[config.mk]
export PLATFORM = ihp-sg13g2
export DESIGN_NAME = cdr_lock_ctrl
export DESIGN_NICKNAME = d
export VERILOG_FILES = /design/src/rtl/cdr_lock_ctrl.sv
export SDC_FILE = /design/constraint.sdc
export NUM_CORES = 1
export LEC_CHECK = 0
export ABC_AREA = 0
export BUFFER_PORTS_ARGS = -buffer_cell sg13g2_buf_4
export CAP_MARGIN = 40
export CORE_ASPECT_RATIO = 0.7
export CORE_MARGIN = 24
export CORE_UTILIZATION = 41
export CTS_CLUSTER_SIZE = 4
export DETAILED_ROUTE_END_ITERATION = 6
export GPL_TIMING_DRIVEN = 0
export MAX_ROUTING_LAYER = Metal4
export PLACE_DENSITY = 0.67
export SETUP_SLACK_MARGIN = 0.1
export SKIP_CTS_REPAIR_TIMING = 1
export SLEW_MARGIN = 20
export SYNTH_ARGS = -nofsm -noshare
export SYNTH_HDL_FRONTEND = slang
export SYNTH_SLANG_ARGS = --single-unit
[constraint.sdc]
create_clock -name clk_200M -period 2 [get_ports clk_200M]
set_input_delay 0.4 -clock clk_200M [delete_from_list [all_inputs] [get_ports clk_200M]]
set_output_delay 0.4 -clock clk_200M [all_outputs]
set_load 0.05 [all_outputs]
[src/rtl/cdr_lock_ctrl.sv]
// cdr_lock_ctrl: lock sequencer for the bit-clock recovery path (clk_200M domain).
// Define CDR_LOCK_STATS_EN to add the edge_errs bad-edge counter output.
module cdr_lock_ctrl #(
  parameter int unsigned ACQ_EDGES    = 16,
  parameter int unsigned VERIFY_EDGES = 32,
  parameter int unsigned TOL          = 2,
  parameter int unsigned MIN_PERIOD   = 4,
  parameter logic [15:0] MAX_PERIOD   = 16'd800,
  parameter int unsigned ERR_MAX      = 8,
  parameter logic [15:0] LOS_CYCLES   = 16'd4000
) (
  input  logic        clk_200M,
  input  logic        rst,
  input  logic        signal,
  input  logic [15:0] period_est,
  output logic        est_clear,
  output logic        est_freeze,
  output logic        locked,
  output logic [15:0] period_lock,
  output logic        lol,
  output logic [2:0]  state
`ifdef CDR_LOCK_STATS_EN
  ,
  output logic [15:0] edge_errs
`endif
);

  localparam int unsigned PW      = 16;
  localparam int unsigned CNT_MAX = (ACQ_EDGES > VERIFY_EDGES) ? ACQ_EDGES : VERIFY_EDGES;
  localparam int unsigned CW      = $clog2(CNT_MAX + 1);
  localparam int unsigned EW      = $clog2(ERR_MAX + 3);
  localparam logic [PW-1:0] TOL_W = PW'(TOL);
  localparam logic [PW-1:0] MIN_W = PW'(MIN_PERIOD);
  localparam logic [PW-1:0] SAT_W = '1;

  typedef enum logic [2:0] {
    ST_CLEAR  = 3'd0,
    ST_ACQ    = 3'd1,
    ST_VERIFY = 3'd2,
    ST_LOCKED = 3'd3,
    ST_HOLD   = 3'd4
  } state_t;

  state_t        r_state, w_state_nxt;
  logic          r_sig_d;
  logic [PW-1:0] r_gap, w_gap_nxt;
  logic [PW-1:0] r_phase, w_phase_run, w_phase_nxt;
  logic [PW-1:0] r_pe_d;
  logic [PW-1:0] r_period_lock, w_period_lock_nxt;
  logic [CW-1:0] r_cnt, w_cnt_nxt;
  logic [EW-1:0] r_err, w_err_nxt;
  logic          r_est_freeze, r_locked, r_lol, w_lol_nxt;
  logic          w_edge, w_good, w_bad, w_gap_full, w_los;

  // Edge classification uses the phase before this cycle's clear.
  assign w_edge      = signal ^ r_sig_d;
  assign w_good      = w_edge && ((r_phase <= TOL_W) || (r_phase >= r_period_lock - TOL_W));
  assign w_bad       = w_edge && !w_good;
  assign w_gap_full  = !w_edge && (r_gap == SAT_W);
  assign w_los       = !w_edge && (r_gap >= LOS_CYCLES);
  assign w_gap_nxt   = w_edge ? '0 : ((r_gap == SAT_W) ? r_gap : r_gap + PW'(1));
  assign w_phase_run = w_edge ? '0 :
                       ((r_phase == r_period_lock - PW'(1)) ? '0 : r_phase + PW'(1));

  always_comb begin
    w_state_nxt       = r_state;
    w_cnt_nxt         = r_cnt;
    w_err_nxt         = r_err;
    w_phase_nxt       = w_phase_run;
    w_period_lock_nxt = r_period_lock;
    w_lol_nxt         = 1'b0;
    case (r_state)
      ST_CLEAR: w_state_nxt = ST_ACQ;
      ST_ACQ: begin
        if (period_est != r_pe_d) w_cnt_nxt = '0;
        else if (w_edge)          w_cnt_nxt = r_cnt + CW'(1);
        if (w_cnt_nxt == CW'(ACQ_EDGES)) begin
          if ((period_est >= MIN_W) && (period_est <= MAX_PERIOD)) begin
            w_state_nxt       = ST_VERIFY;
            w_period_lock_nxt = period_est;
            w_phase_nxt       = '0;
          end else begin
            w_state_nxt = ST_CLEAR;
          end
        end
      end
      ST_VERIFY: begin
        if (w_bad || w_gap_full) begin
          w_state_nxt = ST_CLEAR;
        end else if (w_good) begin
          w_cnt_nxt = r_cnt + CW'(1);
          if (w_cnt_nxt == CW'(VERIFY_EDGES)) w_state_nxt = ST_LOCKED;
        end
      end
      ST_LOCKED: begin
        if (w_bad)                      w_err_nxt = r_err + EW'(2);
        else if (w_good && r_err != '0) w_err_nxt = r_err - EW'(1);
        // Error-score loss of lock takes priority over loss of signal.
        if (w_err_nxt >= EW'(ERR_MAX)) begin
          w_lol_nxt   = 1'b1;
          w_state_nxt = ST_CLEAR;
        end else if (w_los) begin
          w_state_nxt = ST_HOLD;
        end
      end
      ST_HOLD: begin
        if (w_good) begin
          w_state_nxt = ST_LOCKED;
        end else if (w_bad || w_gap_full) begin
          w_lol_nxt   = 1'b1;
          w_state_nxt = ST_CLEAR;
        end
      end
      default: w_state_nxt = ST_CLEAR;
    endcase
    if (w_state_nxt != r_state) begin
      w_cnt_nxt = '0;
      w_err_nxt = '0;
    end
  end

  always_ff @(posedge clk_200M or posedge rst) begin
    if (rst) begin
      r_state       <= ST_CLEAR;
      r_sig_d       <= 1'b0;
      r_gap         <= '0;
      r_phase       <= '0;
      r_pe_d        <= '0;
      r_period_lock <= '0;
      r_cnt         <= '0;
      r_err         <= '0;
      r_est_freeze  <= 1'b0;
      r_locked      <= 1'b0;
      r_lol         <= 1'b0;
    end else begin
      r_state       <= w_state_nxt;
      r_sig_d       <= signal;
      r_gap         <= w_gap_nxt;
      r_phase       <= w_phase_nxt;
      r_pe_d        <= period_est;
      r_period_lock <= w_period_lock_nxt;
      r_cnt         <= w_cnt_nxt;
      r_err         <= w_err_nxt;
      r_est_freeze  <= (w_state_nxt == ST_VERIFY) || (w_state_nxt == ST_LOCKED) ||
                       (w_state_nxt == ST_HOLD);
      r_locked      <= (w_state_nxt == ST_LOCKED);
      r_lol         <= w_lol_nxt;
    end
  end

`ifdef CDR_LOCK_STATS_EN
  logic [PW-1:0] r_edge_errs;

  // Survives relocks; only rst clears it.
  always_ff @(posedge clk_200M or posedge rst) begin
    if (rst) begin
      r_edge_errs <= '0;
    end else if (w_bad && ((r_state == ST_LOCKED) || (r_state == ST_HOLD)) &&
                 (r_edge_errs != SAT_W)) begin
      r_edge_errs <= r_edge_errs + PW'(1);
    end
  end

  assign edge_errs = r_edge_errs;
`endif

  assign est_clear   = (r_state == ST_CLEAR);
  assign est_freeze  = r_est_freeze;
  assign locked      = r_locked;
  assign period_lock = r_period_lock;
  assign lol         = r_lol;
  assign state       = r_state;

endmodule

[ihp-sg13g2_excerpts/config.mk]
# Some lines of ihp-sg13g2/config.mk
# A value set with ?= is a default, which the design's own settings replace.
export DONT_USE_CELLS += \
sg13g2_lgcp_1 \
sg13g2_sighold \
sg13g2_slgcp_1 \
sg13g2_dfrbp_2
export IO_PLACER_V ?= Metal2
export IO_PLACER_H ?= Metal3
export MIN_ROUTING_LAYER    ?= Metal2
export MAX_ROUTING_LAYER    ?= Metal5
[ihp-sg13g2_excerpts/tech.lef]
# Some lines of ihp-sg13g2/lef/sg13g2_tech.lef
LAYER Metal1
  TYPE ROUTING ;
  DIRECTION HORIZONTAL ;
  PITCH 0.42 ;
  WIDTH 0.16 ;
END Metal1
LAYER Metal2
  TYPE ROUTING ;
  DIRECTION VERTICAL ;
  PITCH 0.48 ;
  WIDTH 0.20 ;
END Metal2
LAYER Metal3
  TYPE ROUTING ;
  DIRECTION HORIZONTAL ;
  PITCH 0.42 ;
  WIDTH 0.20 ;
END Metal3
LAYER Metal4
  TYPE ROUTING ;
  DIRECTION VERTICAL ;
  PITCH 0.48 ;
  WIDTH 0.20 ;
END Metal4
LAYER Metal5
  TYPE ROUTING ;
  DIRECTION HORIZONTAL ;
  PITCH 0.42 ;
  WIDTH 0.20 ;
END Metal5
# Some lines of ihp-sg13g2/lef/sg13g2_stdcell.lef
SITE CoreSite
  CLASS CORE ;
  SIZE 0.48 BY 3.78 ;
END CoreSite
[ihp-sg13g2_excerpts/setRC.tcl]
# Some lines of ihp-sg13g2/setRC.tcl
# kohm/um and pF/um, for estimates until the routed wires are extracted.
set_layer_rc -layer Metal2 -resistance 2.53519E-03 -capacitance 1.69121E-04
set_layer_rc -layer Metal3 -resistance 1.54329E-03 -capacitance 1.82832E-04
set_layer_rc -layer Metal4 -resistance 6.31424E-04 -capacitance 1.66454E-04
set_layer_rc -layer Metal5 -resistance 6.84051E-04 -capacitance 8.57431E-05
set_wire_rc -signal -resistance 2.07259E-03 -capacitance 1.73072E-04
set_wire_rc -clock -resistance 2.48603E-03 -capacitance 1.44812E-04
[ihp-sg13g2_excerpts/cells.lib]
/* An excerpt, not the whole library; the values are those that the flow read. Cells: for some kinds
   of gate, the type with the most total area after synthesis (run 1). Some cells of the worst setup
   path after synthesis (run 1) are included. Some of that path's arcs have their delay table, with
   only the index points near the path's slews and loads. Where several tables fit an arc's edges,
   the slowest sets its delay; tables that set no delay on this path are left out. Everything else
   is left out. */
/* ihp-sg13g2/lib/sg13g2_stdcell_typ_1p20V_25C.lib */
library (sg13g2_stdcell_typ_1p20V_25C) {
  delay_model : table_lookup;
  capacitive_load_unit (1,pf);
  leakage_power_unit : "1pW";
  time_unit : "1ns";
  voltage_unit : "1V";
  nom_temperature : 25;
  nom_voltage : 1.2;
  operating_conditions (sg13g2_stdcell_typ_1p20V_25C) {
    process : 1;
    temperature : 25;
    voltage : 1.2;
  }
  lu_table_template (TIMING_DELAY_7x7ds1) {
    variable_1 : input_net_transition;
    variable_2 : total_output_net_capacitance;
  }
  cell (sg13g2_a221oi_1) {
    area : 14.5152;
    pin (Y) {
      direction : "output";
      function : "!((A1*A2)+(B1*B2)+C1)";
      timing () {
        related_pin : "B1";
        timing_sense : negative_unate;
        timing_type : combinational;
        when : "(A1 * !A2 * B2 * !C1)";
        cell_fall (TIMING_DELAY_7x7ds1) {
          index_1 ("0.0186, 0.0966");
          index_2 ("0.001, 0.0234");
          values ( \
            "0.0456987, 0.140543", \
            "0.0772352, 0.182867" \
          );
        }
      }
    }
    pin (A1) {
      direction : "input";
      capacitance : 0.00296655;
    }
    pin (A2) {
      direction : "input";
      capacitance : 0.00300247;
    }
    pin (B1) {
      direction : "input";
      capacitance : 0.00292453;
    }
    pin (B2) {
      direction : "input";
      capacitance : 0.00302059;
    }
    pin (C1) {
      direction : "input";
      capacitance : 0.0028559;
    }
  }
  cell (sg13g2_buf_2) {
    area : 9.072;
    pin (X) {
      direction : "output";
      function : "A";
      timing () {
        related_pin : "A";
        timing_sense : positive_unate;
        timing_type : combinational;
        cell_fall (TIMING_DELAY_7x7ds1) {
          index_1 ("0.0186, 0.0966, 0.174");
          index_2 ("0.001, 0.0468, 0.078");
          values ( \
            "0.0610477, 0.122568, 0.157706", \
            "0.0973287, 0.160149, 0.195372", \
            "0.121182, 0.185907, 0.221283" \
          );
        }
      }
    }
    pin (A) {
      direction : "input";
      capacitance : 0.00261926;
    }
  }
  cell (sg13g2_dfrbpq_1) {
    area : 48.9888;
    cell_leakage_power : 510.516;
    pin (Q) {
      direction : "output";
      function : "IQ";
      timing () {
        related_pin : "CLK";
        timing_sense : non_unate;
        timing_type : rising_edge;
        cell_fall (TIMING_DELAY_7x7ds1) {
          index_1 ("0.0186, 0.0966");
          index_2 ("0.0648, 0.108");
          values ( \
            "0.300859, 0.396453", \
            "0.338701, 0.434144" \
          );
        }
      }
    }
    pin (CLK) {
      direction : "input";
      capacitance : 0.00276968;
    }
    pin (D) {
      direction : "input";
      capacitance : 0.00141962;
    }
    pin (RESET_B) {
      direction : "input";
      capacitance : 0.00508666;
    }
    ff (IQ,IQN) {
      clear : "RESET_B'";
      clocked_on : "CLK";
      next_state : "D";
    }
  }
  cell (sg13g2_o21ai_1) {
    area : 9.072;
    cell_leakage_power : 126.64;
    pin (Y) {
      direction : "output";
      function : "!((A1+A2)*B1)";
    }
    pin (A1) {
      direction : "input";
      capacitance : 0.00337155;
    }
    pin (A2) {
      direction : "input";
      capacitance : 0.0033406;
    }
    pin (B1) {
      direction : "input";
      capacitance : 0.00320963;
    }
  }
  cell (sg13g2_xnor2_1) {
    area : 14.5152;
    cell_leakage_power : 194.767;
    pin (Y) {
      direction : "output";
      function : "!(A^B)";
    }
    pin (A) {
      direction : "input";
      capacitance : 0.00562179;
    }
    pin (B) {
      direction : "input";
      capacitance : 0.00508831;
    }
  }
  cell (sg13g2_xor2_1) {
    area : 14.5152;
    pin (X) {
      direction : "output";
      function : "(A^B)";
      timing () {
        related_pin : "B";
        timing_sense : positive_unate;
        timing_type : combinational;
        when : "!A";
        cell_fall (TIMING_DELAY_7x7ds1) {
          index_1 ("0.0966, 0.174");
          index_2 ("0.001, 0.0234");
          values ( \
            "0.112178, 0.174534", \
            "0.133433, 0.197358" \
          );
        }
      }
    }
    pin (A) {
      direction : "input";
      capacitance : 0.00574527;
    }
    pin (B) {
      direction : "input";
      capacitance : 0.00513561;
    }
  }
}
# [After elaboration in Yosys (flattened, before gate mapping)]
# Index checks and enable logic that the tools add are counted.
[totals] reg_bits=81 inputBits=19 out_inout_bits=23 elab_cells=92
[op_classes] add_sub_neg=7 n_lt_le_gt_ge=6 eq_ne=16 muxes=33 n_bitwise=1 reduce_logical=18
[ops] cell="$mux W16" n=7
[ops] cell="$mux W6" n=6
[ops] cell="$add A16 B1 Y16 const B" n=2
[ops] cell="$mux W3" n=8
[ops] cell="$mux W4" n=5
[ops] cell="$eq A16 B16 Y1" n=1
[ops] cell="$eq A16 B16 Y1 const B" n=1
[ops] cell="$ge A16 B12 Y1 const B" n=1
[ops] cell="$ge A16 B16 Y1" n=1
[ops] cell="$ge A16 B3 Y1 const B" n=1
[ops] cell="$le A16 B10 Y1 const B" n=1
[ops] cell="$le A16 B2 Y1 const B" n=1
[ops] cell="$ne A16 B16 Y1" n=1
[ops] cell="$sub A16 B1 Y16 const B" n=1
[ops] cell="$sub A16 B2 Y16 const B" n=1
[ops] cell="$pmux W3 S5" n=1
[ops] cell="$eq A3 B2 Y1 const B" n=4
[ops] cell="$pmux W6 S2" n=1
[ops] cell="$add A6 B1 Y6 const B" n=1
[ops] cell="$eq A3 B3 Y1 const B" n=2
[ops] cell="$eq A6 B5 Y1 const B" n=1
[ops] cell="$eq A6 B6 Y1 const B" n=1
[ops] cell="$logic_and A1 B1 Y1" n=6
[ops] cell="$ne A3 B3 Y1 const B" n=2
[ops] cell="17 further kinds" n=24

# [Longest topological paths before layout]
# Gate-level depths: netlist (run 1).
[depth] depth_word=14 mapped_depth=15 ltp_nobuf=10

# [Worst setup path after synthesis (run 1)]
# OpenSTA, ideal clock, no wires.
[synth_path] path_kind="register to register" startpoint="reg r_period_lock[5] (netlist: period_lock[5])" endpoint="reg r_est_freeze (netlist: est_freeze)" setup_time_ns=0.136 t_arrival_ns=2.183 required_ns=1.864 slack_ns=-0.319 stages_incl_launch_ff=16 n_path_buf=5 period_less_slack_ns=2.319 cell_sequence="dfrbpq_1 -> buf_16 -> nor4_2 -> and3_1 -> buf_2 -> nand3_1 -> xor2_1 -> a22oi_1 -> and3_2 -> a221oi_1 -> buf_2 -> a21o_1 -> o21ai_1 -> buf_2 -> buf_8 -> nand4_1"
[synth_between] elab_chain_len=14 elab_cells_between_ends=23 cone_classes="add/sub (1); order compare (2); eq/ne (3); mux (9); reduce/logical (8)"
[synth_rtl] element="from (decl)" line_no="49" source="logic [PW-1:0] r_period_lock, w_period_lock_nxt;"
[synth_rtl] element="from (signal assigned)" line_no="141" source="r_period_lock <= w_period_lock_nxt;"
[synth_rtl] element="$sub A16 B2 Y16 (*)" line_no="57" source="assign w_good = w_edge && ((r_phase <= TOL_W) || (r_phase >= r_period_lock - TOL_W));"
[synth_rtl] element="$ge A16 B16 Y1 (*)" line_no="57"
[synth_rtl] element="$logic_or A1 B1 Y1 (*)" line_no="57"
[synth_rtl] element="$logic_and A1 B1 Y1 (*)" line_no="57"
[synth_rtl] element="$logic_and A1 B1 Y1 / $logic_not A1 Y1 (equally long branches)" line_no="97, 58"
[synth_rtl] element="$mux W4 / $logic_and A1 B1 Y1 (equally long branches)" line_no="97, 58"
[synth_rtl] element="$mux W4" line_no="96" source="if (w_bad) w_err_nxt = r_err + EW'(2);"
[synth_rtl] element="$mux W4" line_no="72" source="case (r_state)"
[synth_rtl] element="$ge A4 B4 Y1" line_no="99" source="if (w_err_nxt >= EW'(ERR_MAX)) begin"
[synth_rtl] element="$mux W3" line_no="99"
[synth_rtl] element="$pmux W3 S5 (*)" line_no="72"
[synth_rtl] element="$eq A3 B2 Y1" line_no="144" source="r_est_freeze <= (w_state_nxt == ST_VERIFY) || (w_state_nxt == ST_LOCKED) ||"
[synth_rtl] element="$logic_or A1 B1 Y1" line_no="144"
[synth_rtl] element="$logic_or A1 B1 Y1 (*)" line_no="144"
[synth_rtl] element="to (signal assigned)" line_no="144"
[synth_rtl] element="to (decl)" line_no="52" source="logic r_est_freeze, r_locked, r_lol, w_lol_nxt;"
# Mark *: on every way between the ends. The rest lies on a longest branch, timed or not. The select of a mux whose other input is x is not followed.
# A chain may end at the register's enable or synchronous reset.

# [Worst setup path in the final report (run 1)]
[layout_path] startpoint="reg r_period_lock[1] (netlist: period_lock[1])" endpoint="reg r_err[1]"
[layout_between] elab_chain_len=13 elab_cells_between_ends=22 cone_classes="add/sub (1); order compare (2); eq/ne (1); mux (11); reduce/logical (7)"
[layout_rtl] element="$sub A16 B2 Y16 (*)" line_no="57"
[layout_rtl] element="$ge A16 B16 Y1 (*)" line_no="57"
[layout_rtl] element="$logic_or A1 B1 Y1 (*)" line_no="57"
[layout_rtl] element="$logic_and A1 B1 Y1 (*)" line_no="57"
[layout_rtl] element="$logic_and A1 B1 Y1 / $logic_not A1 Y1 (equally long branches)" line_no="97, 58"
[layout_rtl] element="$mux W4 / $logic_and A1 B1 Y1 (equally long branches)" line_no="97, 58"
[layout_rtl] element="$mux W4" line_no="96"
[layout_rtl] element="$mux W4" line_no="72"
[layout_rtl] element="$ge A4 B4 Y1" line_no="99"
[layout_rtl] element="$mux W3" line_no="99"
[layout_rtl] element="$pmux W3 S5" line_no="72"
[layout_rtl] element="$ne A3 B3 Y1" line_no="116" source="if (w_state_nxt != r_state) begin"
[layout_rtl] element="$mux W4 / $reduce_bool A2 Y1 (equally long branches)"
[layout_rtl] element="to (signal assigned)" line_no="143" source="r_err <= w_err_nxt;"
[layout_rtl] element="to (decl)" line_no="51" source="logic [EW-1:0] r_err, w_err_nxt;"
# Marks and branches as above.

# [Cells and area after synthesis (run 1), for the excerpt's cell types]
[synth_cells_by_type] cell_type="dfrbpq_1" n=81 total_area_um2=3968.1
[synth_cells_by_type] cell_type="xnor2_1" n=41 total_area_um2=595.1
[synth_cells_by_type] cell_type="o21ai_1" n=48 total_area_um2=435.5
[synth_cells_by_type] cell_type="a221oi_1" n=25 total_area_um2=362.9
[synth_cells_by_type] cell_type="xor2_1" n=16 total_area_um2=232.2
[synth_cells_by_type] cell_type="buf_2" n=14 total_area_um2=127.0
[synth_cells_by_type] cell_type="types not in the excerpt (28)" n=403 total_area_um2=3777.2
[synth_cells_by_type] cell_type="all cells" n=628 total_area_um2=9498.0

# [Worst setup path after synthesis (run 1), arc by arc]
# OpenSTA, ideal clock, no wires.
[synth_path_start] path_kind="register to register" launch_clock_arrival_ns=0.0000
[synth_path_arcs] cell_type="dfrbpq_1" pins="CLK to Q" edge_in_out="rise to fall" input_transition_ns=0.0000 fanout=2 output_load_pF=0.0668 cell_delay_ns=0.2962 t_out_ns=0.2962
[synth_path_arcs] cell_type="buf_16" pins="A to X" edge_in_out="fall to fall" input_transition_ns=0.2079 fanout=10 output_load_pF=0.0354 cell_delay_ns=0.1390 t_out_ns=0.4352
[synth_path_arcs] cell_type="nor4_2" pins="A to Y" edge_in_out="fall to rise" input_transition_ns=0.0305 fanout=8 output_load_pF=0.0231 cell_delay_ns=0.2480 t_out_ns=0.6832
[synth_path_arcs] cell_type="and3_1" pins="B to X" edge_in_out="rise to rise" input_transition_ns=0.2577 fanout=1 output_load_pF=0.0027 cell_delay_ns=0.1768 t_out_ns=0.8600
[synth_path_arcs] cell_type="buf_2" pins="A to X" edge_in_out="rise to rise" input_transition_ns=0.0384 fanout=6 output_load_pF=0.0203 cell_delay_ns=0.0952 t_out_ns=0.9551
[synth_path_arcs] cell_type="nand3_1" pins="B to Y" edge_in_out="rise to fall" input_transition_ns=0.0530 fanout=4 output_load_pF=0.0139 cell_delay_ns=0.1451 t_out_ns=1.1002
[synth_path_arcs] cell_type="xor2_1" pins="B to X" edge_in_out="fall to fall" input_transition_ns=0.1557 fanout=1 output_load_pF=0.0030 cell_delay_ns=0.1339 t_out_ns=1.2341
[synth_path_arcs] cell_type="a22oi_1" pins="B2 to Y" edge_in_out="fall to rise" input_transition_ns=0.0625 fanout=4 output_load_pF=0.0110 cell_delay_ns=0.1254 t_out_ns=1.3595
[synth_path_arcs] cell_type="and3_2" pins="A to X" edge_in_out="rise to rise" input_transition_ns=0.1308 fanout=4 output_load_pF=0.0115 cell_delay_ns=0.1795 t_out_ns=1.5390
[synth_path_arcs] cell_type="a221oi_1" pins="B1 to Y" edge_in_out="rise to fall" input_transition_ns=0.0524 fanout=1 output_load_pF=0.0026 cell_delay_ns=0.0664 t_out_ns=1.6054
[synth_path_arcs] cell_type="buf_2" pins="A to X" edge_in_out="fall to fall" input_transition_ns=0.0823 fanout=6 output_load_pF=0.0192 cell_delay_ns=0.1156 t_out_ns=1.7210
[synth_path_arcs] cell_type="a21o_1" pins="A1 to X" edge_in_out="fall to fall" input_transition_ns=0.0437 fanout=2 output_load_pF=0.0063 cell_delay_ns=0.1168 t_out_ns=1.8378
[synth_path_arcs] cell_type="o21ai_1" pins="A1 to Y" edge_in_out="fall to rise" input_transition_ns=0.0373 fanout=1 output_load_pF=0.0027 cell_delay_ns=0.0854 t_out_ns=1.9232
[synth_path_arcs] cell_type="buf_2" pins="A to X" edge_in_out="rise to rise" input_transition_ns=0.0669 fanout=5 output_load_pF=0.0209 cell_delay_ns=0.1100 t_out_ns=2.0332
[synth_path_arcs] cell_type="buf_8" pins="A to X" edge_in_out="rise to rise" input_transition_ns=0.0551 fanout=10 output_load_pF=0.0304 cell_delay_ns=0.0851 t_out_ns=2.1184
[synth_path_arcs] cell_type="nand4_1" pins="A to Y" edge_in_out="rise to fall" input_transition_ns=0.0301 fanout=1 output_load_pF=0.0014 cell_delay_ns=0.0645 t_out_ns=2.1828
[synth_path_end] t_arrival_ns=2.1828 required_ns=1.8642 slack_ns=-0.3186

==> results of run 1 <==
## layer usage
| layer | wire length, um | global-route usage (%) |
|---|---|---|
| Metal5 | 0 | - |
| Metal4 | 1070 | 0.0974 |
| Metal2 | 10200 | 15.5 |
| Metal3 | 9460 | 11.3 |
## Yosys cell counts (2+ instances only)
master / count / area share, %
sg13g2_a21o_1: 12 / 1.6
sg13g2_a21oi_1: 47 / 4.5
sg13g2_a221oi_1: 25 / 3.8
sg13g2_a22oi_1: 9 / 1.0
sg13g2_and2_1: 22 / 2.1
sg13g2_and3_1: 2 / 0.27
sg13g2_and4_1: 3 / 0.46
sg13g2_buf_1: 35 / 2.7
sg13g2_buf_2: 14 / 1.3
sg13g2_buf_4: 3 / 0.46
sg13g2_buf_8: 3 / 0.75
sg13g2_dfrbpq_1: 81 / 42
sg13g2_inv_1: 26 / 1.5
sg13g2_mux2_1: 12 / 2.3
sg13g2_nand2_1: 36 / 2.8
sg13g2_nand2b_1: 16 / 1.5
sg13g2_nand3_1: 23 / 2.2
sg13g2_nand3b_1: 6 / 0.80
sg13g2_nand4_1: 18 / 2.1
sg13g2_nor2_1: 59 / 4.5
sg13g2_nor2b_1: 16 / 1.5
sg13g2_nor3_1: 25 / 2.4
sg13g2_nor4_1: 8 / 0.92
sg13g2_nor4_2: 2 / 0.46
sg13g2_o21ai_1: 48 / 4.6
sg13g2_or2_1: 4 / 0.38
sg13g2_or3_1: 6 / 0.80
sg13g2_or4_1: 6 / 0.92
sg13g2_xnor2_1: 41 / 6.3
sg13g2_xor2_1: 16 / 2.4
## worst max-delay path: stages (launching register included)
cell and delay (ns):
sg13g2_dfrbpq_2 0.19, sg13g2_buf_8 0.08, sg13g2_buf_16 0.07, sg13g2_nor4_2 0.14
sg13g2_buf_4 0.15, sg13g2_buf_8 0.08, sg13g2_and3_1 0.12, sg13g2_buf_8 0.09
sg13g2_buf_1 0.07, sg13g2_o21ai_1 0.06, sg13g2_o21ai_1 0.11, sg13g2_nand3b_1 0.15
sg13g2_o21ai_1 0.20, sg13g2_buf_1 0.13, sg13g2_buf_2 0.09, sg13g2_a21o_1 0.11
sg13g2_buf_8 0.08, sg13g2_nand2_2 0.05, sg13g2_a22oi_1 0.10, sg13g2_buf_2 0.12
sg13g2_buf_8 0.09, sg13g2_a221oi_1 0.08
## state kept, by name (all words and copies together), names as in the netlist
signal       count
period_lock     16
r_gap           16
r_pe_d          16
r_phase         16
r_cnt            6
r_err            4
state            3
est_freeze       1
locked           1
lol              1
r_sig_d          1
## kinds of logic (layout without fill, tap and decap cells)
group / Yosys count / in the layout / synth area share (%)
muxes: 12 / 12 / 2.29
AOI/OAI and AO/OA: 143 / 143 / 15.8
and+or+nand+nor: 253 / 253 / 24.2
buffers and inverters: 82 / 247 / 7.18
xor gates and xnor gates: 57 / 57 / 8.71
DFF: 81 / 81 / 41.8
## area by class of cell
class,count,share of cell area (%)
Timing Repair Buffer,133,12.9
Inverter,26,1.19
Clock inverter,15,0.676
Multi-Input combinational cell,465,41.2
Buffer,56,4.92
Clock buffer,17,6.20
Sequential cell,81,32.9
## through the flow
step                      setup TNS, ns  utilization (%)
after floorplan                   -3.69                -
after detailed placement         -32.21             46.0
after global routing             -12.56             53.3
after CTS                        -28.24             49.6
after global placement           -18.51             44.8
final                             -8.52             53.3
## worst max path at each step
stage / start / end / slack (ns)
after floorplan: period_lock[1] / est_freeze / -0.29
after global placement: period_lock[2] / r_cnt[5] / -0.57
after detailed placement: period_lock[1] / r_cnt[5] / -1.11
after CTS: period_lock[1] / r_cnt[5] / -1.14
after global routing: period_lock[1] / r_err[1] / -0.64
final: period_lock[1] / r_err[1] / -0.52
## power breakdown
group | internal [mW] | switching [mW]
sequential | 2.20 | 0.0125
clock | 1.22 | 0.556
combinational | 0.109 | 0.120
==> impl_results.rst, run 1 <==
.. list-table::
   :header-rows: 1

   * - Metric
     - Value
   * - Max-fanout violation count
     - 1
   * - H-Tree Depth
     - 4
   * - Total number of yosys warnings
     - 1
   * - Final hold violations
     - 0
   * - Antenna Violating Nets Remaining
     - 0
   * - Worst Hold Endpoint
     - r_pe_d[12]
   * - Worst clock skew
     - 0.00608 ns
   * - Number of synthesized register bits
     - 81
   * - Total congestion overflow after global routing
     - 0
   * - Pwr Total
     - 4.21 mW
   * - Detailed Route Iter0 Violations
     - 334
   * - Count of vias placed by the detailed router
     - 5153
   * - Unrepaired setup endpoints after global routing
     - true
   * - Setup slack after placement
     - -1.11 ns
   * - Routed vias/inst
     - 6.50
   * - Hold Crit Depth
     - 1
   * - Worst slew margin
     - 83.4%
   * - First-pass iteration count of the detailed router
     - 5
   * - Register cell area after layout
     - 3970 um^2
   * - Final cell count without fillers
     - 793
   * - Most frequent standard cell in the layout excluding fill and tap cells
     - sg13g2_buf_1
   * - Length in cells of the worst reg-to-reg path
     - 21
   * - Combined global-route utilization of all metal layers
     - 9.12%
   * - Maximum clock path buffer count
     - 2
   * - Number of cells in the design after placement
     - 707
   * - Least setup slack across all paths after layout
     - -0.515 ns
   * - Maximum clock rate
     - 0.398 GHz
   * - Last weighted congestion value of the routability-driven placer
     - 0.636
   * - Distinct cell type count after synthesis
     - 34
   * - Proportion of layout cells with a drive suffix above 1
     - 17.7%
   * - Register area share after synthesis
     - 41.8%
   * - Clock latency reported for the late side of the worst-skew pair
     - 0.30 ns
   * - Diode insertion count for antenna repair
     - 0
   * - Largest voltage drop on the vdd net
     - 5.64 mV
   * - Worst Max-Slew Pin Slew
     - 0.417 ns
   * - Min Tclk post-route
     - 2.52 ns
   * - Largest net degree at the start of global routing
     - 17
   * - Cell Pwr Density
     - 349 nW/um^2
   * - Count of inserted tapcells
     - 0
   * - Number of max-cap violations
     - 0
   * - Instance count of the mapped netlist
     - 628
   * - Via count of the first global-routing pass
     - 4867
   * - Nets in the synthesized netlist
     - 647
   * - Crit start category
     - flip-flop
   * - Synthesized cell area
     - 9500 um^2
   * - Die Outline Area
     - 40300 um^2
   * - Initial antenna violation count
     - 0
   * - Slew Viols, Final
     - 0
   * - Final routed wire length divided by cell count
     - 26.1 um
   * - Final Instance Area
     - 12100 um^2
   * - Reg clk slew, reported paths
     - 0.03 ns
   * - Dominant synthesized flop cell
     - sg13g2_dfrbpq_1
   * - Area Growth Syn to Fin
     - 27.2%
   * - Run status
     - finished, violations left
   * - Final number of setup-violating endpoints
     - 32
   * - TritonCTS clock tree
     - built
   * - Failing checks
     - fanout limit, setup timing
   * - WP data arrival
     - 2.67 ns
   * - Worst reg2reg endpoint
     - r_err[1]
   * - Filler cell count
     - 1270
   * - Buffer cell driving the clock tree root
     - sg13g2_buf_8
   * - Critical register-to-register path startpoint
     - period_lock[1]
   * - Area of combinational cells with multiple inputs
     - 4980 um^2
   * - Path class of the lowest-slack min-delay path
     - in -> reg
   * - Net count reported at finish
     - 799
   * - Count of buffers from port buffering
     - 41
   * - Total half-perimeter wirelength after legalization and detailed placement
     - 15400 um
   * - Setup slack, reg-to-reg
     - -0.52 ns
   * - Die height
     - 175 um
   * - Wire length of the first global-routing pass
     - 31400 um
   * - Total clock buffers created by CTS
     - 17
   * - CP required
     - 2.16 ns
   * - Die boundary width
     - 230 um
   * - Routed WL
     - 20700 um
   * - Std-Cell Core Area
     - 22700 um^2
   * - Top-level port count
     - 42
   * - Commonest cells after routing, fill and taps aside
     - sg13g2_buf_1 (100), sg13g2_dfrbpq_1 (79), sg13g2_o21ai_1 (48), sg13g2_buf_4 (47), sg13g2_nor2_1 (45)
   * - Max FO, Critical Path
     - 8
   * - Area after detailed placement
     - 10400 um^2
   * - Hold path startpoint
     - period_est[12]
   * - Floorplan row count
     - 33
   * - Syn avg cell area
     - 15.1 um^2
   * - Clock sink count
     - 81
   * - Initial Utilization
     - 41.9%
   * - Worst hold margin
     - 0.203 ns
   * - Element type at the critical path end
     - flip-flop
   * - Final routed DRC violation total
     - 0
   * - Category of the most critical setup path
     - reg -> reg
   * - Cell leakage power
     - 746 nW
   * - Ratio of final minimum period to clock period
     - 126%
No activity file was read; power rests on OpenSTA's default activity.
==> inputs of run 2 (changes only) <==
--- a/config.mk
+++ b/config.mk
@@ -6,16 +6,16 @@
 export NUM_CORES = 1
 export LEC_CHECK = 0
 export ABC_AREA = 0
-export BUFFER_PORTS_ARGS = -buffer_cell sg13g2_buf_4
 export CAP_MARGIN = 40
 export CORE_ASPECT_RATIO = 0.7
 export CORE_MARGIN = 24
 export CORE_UTILIZATION = 41
 export CTS_CLUSTER_SIZE = 4
 export DETAILED_ROUTE_END_ITERATION = 6
+export DONT_BUFFER_PORTS = 1
 export GPL_TIMING_DRIVEN = 0
 export MAX_ROUTING_LAYER = Metal4
-export PLACE_DENSITY = 0.67
+export PLACE_DENSITY = 0.65
 export SETUP_SLACK_MARGIN = 0.1
 export SKIP_CTS_REPAIR_TIMING = 1
 export SLEW_MARGIN = 20
==> impl_results.rst, run 2 (synthesis results as in run 1) <==
.. list-table::
   :header-rows: 1

   * - Metric
     - Value
   * - Die Outline Area
     - 40300 um^2
   * - Total half-perimeter wirelength after legalization and detailed placement
     - 14900 um
   * - Final routed DRC violation total
     - 0
   * - Diode insertion count for antenna repair
     - 0
   * - Reg clk slew, reported paths
     - 0.03 ns
   * - Category of the most critical setup path
     - reg -> reg
   * - Detailed Route Iter0 Violations
     - 280
   * - Setup slack, reg-to-reg
     - -0.64 ns
   * - Pwr Total
     - 4.18 mW
   * - Internal
     - 3.50 mW
   * - Antenna Violating Nets Remaining
     - 0
   * - Switching fraction of total power
     - 16.3%
   * - Failing checks
     - fanout limit, setup timing
   * - Final number of setup-violating endpoints
     - 32
   * - Cell leakage power
     - 778 nW
   * - Combined global-route utilization of all metal layers
     - 9.08%
   * - Sequential share of power
     - 52.9%
   * - Std-Cell Core Area
     - 22700 um^2
   * - Last weighted congestion value of the routability-driven placer
     - 0.618
   * - Part of the power in combinational logic
     - 4.4%
   * - Count of vias placed by the detailed router
     - 4989
   * - Min Tclk post-route
     - 2.64 ns
   * - Least setup slack across all paths after layout
     - -0.635 ns
   * - Count of inserted tapcells
     - 0
   * - Proportion of layout cells with a drive suffix above 1
     - 12.8%
   * - Max-fanout violation count
     - 1
   * - Number of max-cap violations
     - 0
   * - Wire length of the first global-routing pass
     - 31000 um
   * - Unrepaired setup endpoints after global routing
     - true
   * - Worst Max-Slew Pin Slew
     - 0.819 ns
   * - Initial Utilization
     - 41.9%
   * - Die boundary width
     - 230 um
   * - Path class of the lowest-slack min-delay path
     - in -> reg
   * - Slew Viols, Final
     - 0
   * - Floorplan row count
     - 33
   * - First-pass iteration count of the detailed router
     - 4
   * - H-Tree Depth
     - 4
   * - Crit start category
     - flip-flop
   * - Sw power
     - 0.680 mW
   * - Commonest cells after routing, fill and taps aside
     - sg13g2_buf_1 (111), sg13g2_dfrbpq_1 (73), sg13g2_o21ai_1 (48), sg13g2_nor2_1 (45), sg13g2_a21oi_1 (45)
   * - Final hold violations
     - 0
   * - TritonCTS clock tree
     - built
   * - Run status
     - finished, violations left
   * - WP data arrival
     - 2.79 ns
   * - Worst clock skew
     - 0.00462 ns
   * - Count of buffers from port buffering
     - 0
   * - Area Growth Syn to Fin
     - 20.1%
   * - Largest voltage drop on the vdd net
     - 19.6 mV
   * - Buffer cell driving the clock tree root
     - sg13g2_buf_8
   * - Maximum clock rate
     - 0.379 GHz
   * - Via count of the first global-routing pass
     - 4880
   * - Worst slew margin
     - 67.3%
   * - Total clock buffers created by CTS
     - 17
   * - Clock latency reported for the late side of the worst-skew pair
     - 0.30 ns
   * - Die height
     - 175 um
   * - Clock power share
     - 42.8%
   * - Net count reported at finish
     - 763
   * - Total congestion overflow after global routing
     - 0
   * - Largest net degree at the start of global routing
     - 17
   * - Aggregate negative setup slack
     - -13.53 ns
   * - Element type at the critical path end
     - flip-flop
   * - Maximum clock path buffer count
     - 2
   * - Initial antenna violation count
     - 0
   * - Final routed wire length divided by cell count
     - 26.9 um
   * - Cell Pwr Density
     - 366 nW/um^2
   * - Post-route core utilization
     - 50.3%
   * - Most frequent standard cell in the layout excluding fill and tap cells
     - sg13g2_buf_1
   * - Clock sink count
     - 81
   * - Routed WL
     - 20400 um
   * - Max FO, Critical Path
     - 7
   * - Top-level port count
     - 42
   * - Routed vias/inst
     - 6.59
   * - Ratio of final minimum period to clock period
     - 132%
   * - CP required
     - 2.15 ns
## run 2: cell types whose count changed in the layout (fill, tap and decap cells not counted), moves of 3 or more
cell / previous run / this run
sg13g2_buf_4: 47 / 5
sg13g2_buf_1: 100 / 111
sg13g2_buf_8: 14 / 7
sg13g2_dfrbpq_1: 79 / 73
sg13g2_dfrbpq_2: 2 / 8
sg13g2_a21oi_1: 42 / 45
sg13g2_a21oi_2: 6 / 3
## run 2: per-layer routing
layer	wire [um]	GRT usage, %
Metal5	0	-
Metal4	1030	0.0649
Metal3	9320	11.2
Metal2	10000	15.4
## run 2: power by group through the flow
stage	Sequential (mW)	Clock [mW]	Combinational, mW
after floorplan	2.22	0	0.117
after global placement	2.23	0	0.144
after detailed placement	2.23	0	0.159
after CTS	2.21	1.82	0.160
after global routing	2.21	1.88	0.202
final	2.21	1.79	0.182
## run 2: area by class of cell
cell class                      count  area [um^2]
Clock inverter                     15         81.6
Clock buffer                       17          749
Fill cell                        1289        11300
Buffer                             56          575
Sequential cell                    81         3980
Inverter                           26          143
Timing Repair Buffer               97          907
Multi-Input combinational cell    465         4970
## run 2: worst max-delay path, stage by stage, from the launching register on
cell	delay (ns)
sg13g2_dfrbpq_2	0.25
sg13g2_buf_8	0.11
sg13g2_buf_16	0.07
sg13g2_nor4_2	0.15
sg13g2_buf_2	0.15
sg13g2_buf_1	0.08
sg13g2_nand4_1	0.17
sg13g2_buf_1	0.13
sg13g2_xnor2_1	0.11
sg13g2_a221oi_1	0.17
sg13g2_o21ai_1	0.07
sg13g2_buf_2	0.10
sg13g2_buf_1	0.07
sg13g2_buf_1	0.06
sg13g2_buf_1	0.06
sg13g2_a221oi_1	0.12
sg13g2_buf_2	0.13
sg13g2_o21ai_1	0.13
sg13g2_or4_1	0.23
sg13g2_a221oi_1	0.12
## run 2: path summary, 6_finish.rpt
path | startpoint | end | cells past startpoint
setup / recovery | period_lock[3] | r_cnt[4] | 19
min in group asynchronous | rst | period_lock[9] | 2
max in group asynchronous | rst | r_gap[7] | 4
setup reg to reg | period_lock[3] | r_cnt[4] | 19
hold / removal | period_est[13] | r_pe_d[13] | 0
hold reg to reg | r_gap[10] | r_gap[10] | 2
## run 2: per-stage QoR
| step | instance area [um^2] | setup WS [ns] | hold WS (ns) | instances |
|---|---|---|---|---|
| 2_1_floorplan | 9560 | -0.290 | 0.280 | 628 |
| 3_3_place_gp | 9560 | -0.732 | 0.295 | 628 |
| 3_5_place_dp | 9840 | -1.18 | 0.309 | 666 |
| 4_1_cts | 10700 | -1.22 | 0.103 | 698 |
| 5_1_grt | 11400 | -0.833 | 0.104 | 757 |
| 6_report | 11400 | -0.635 | 0.133 | 757 |
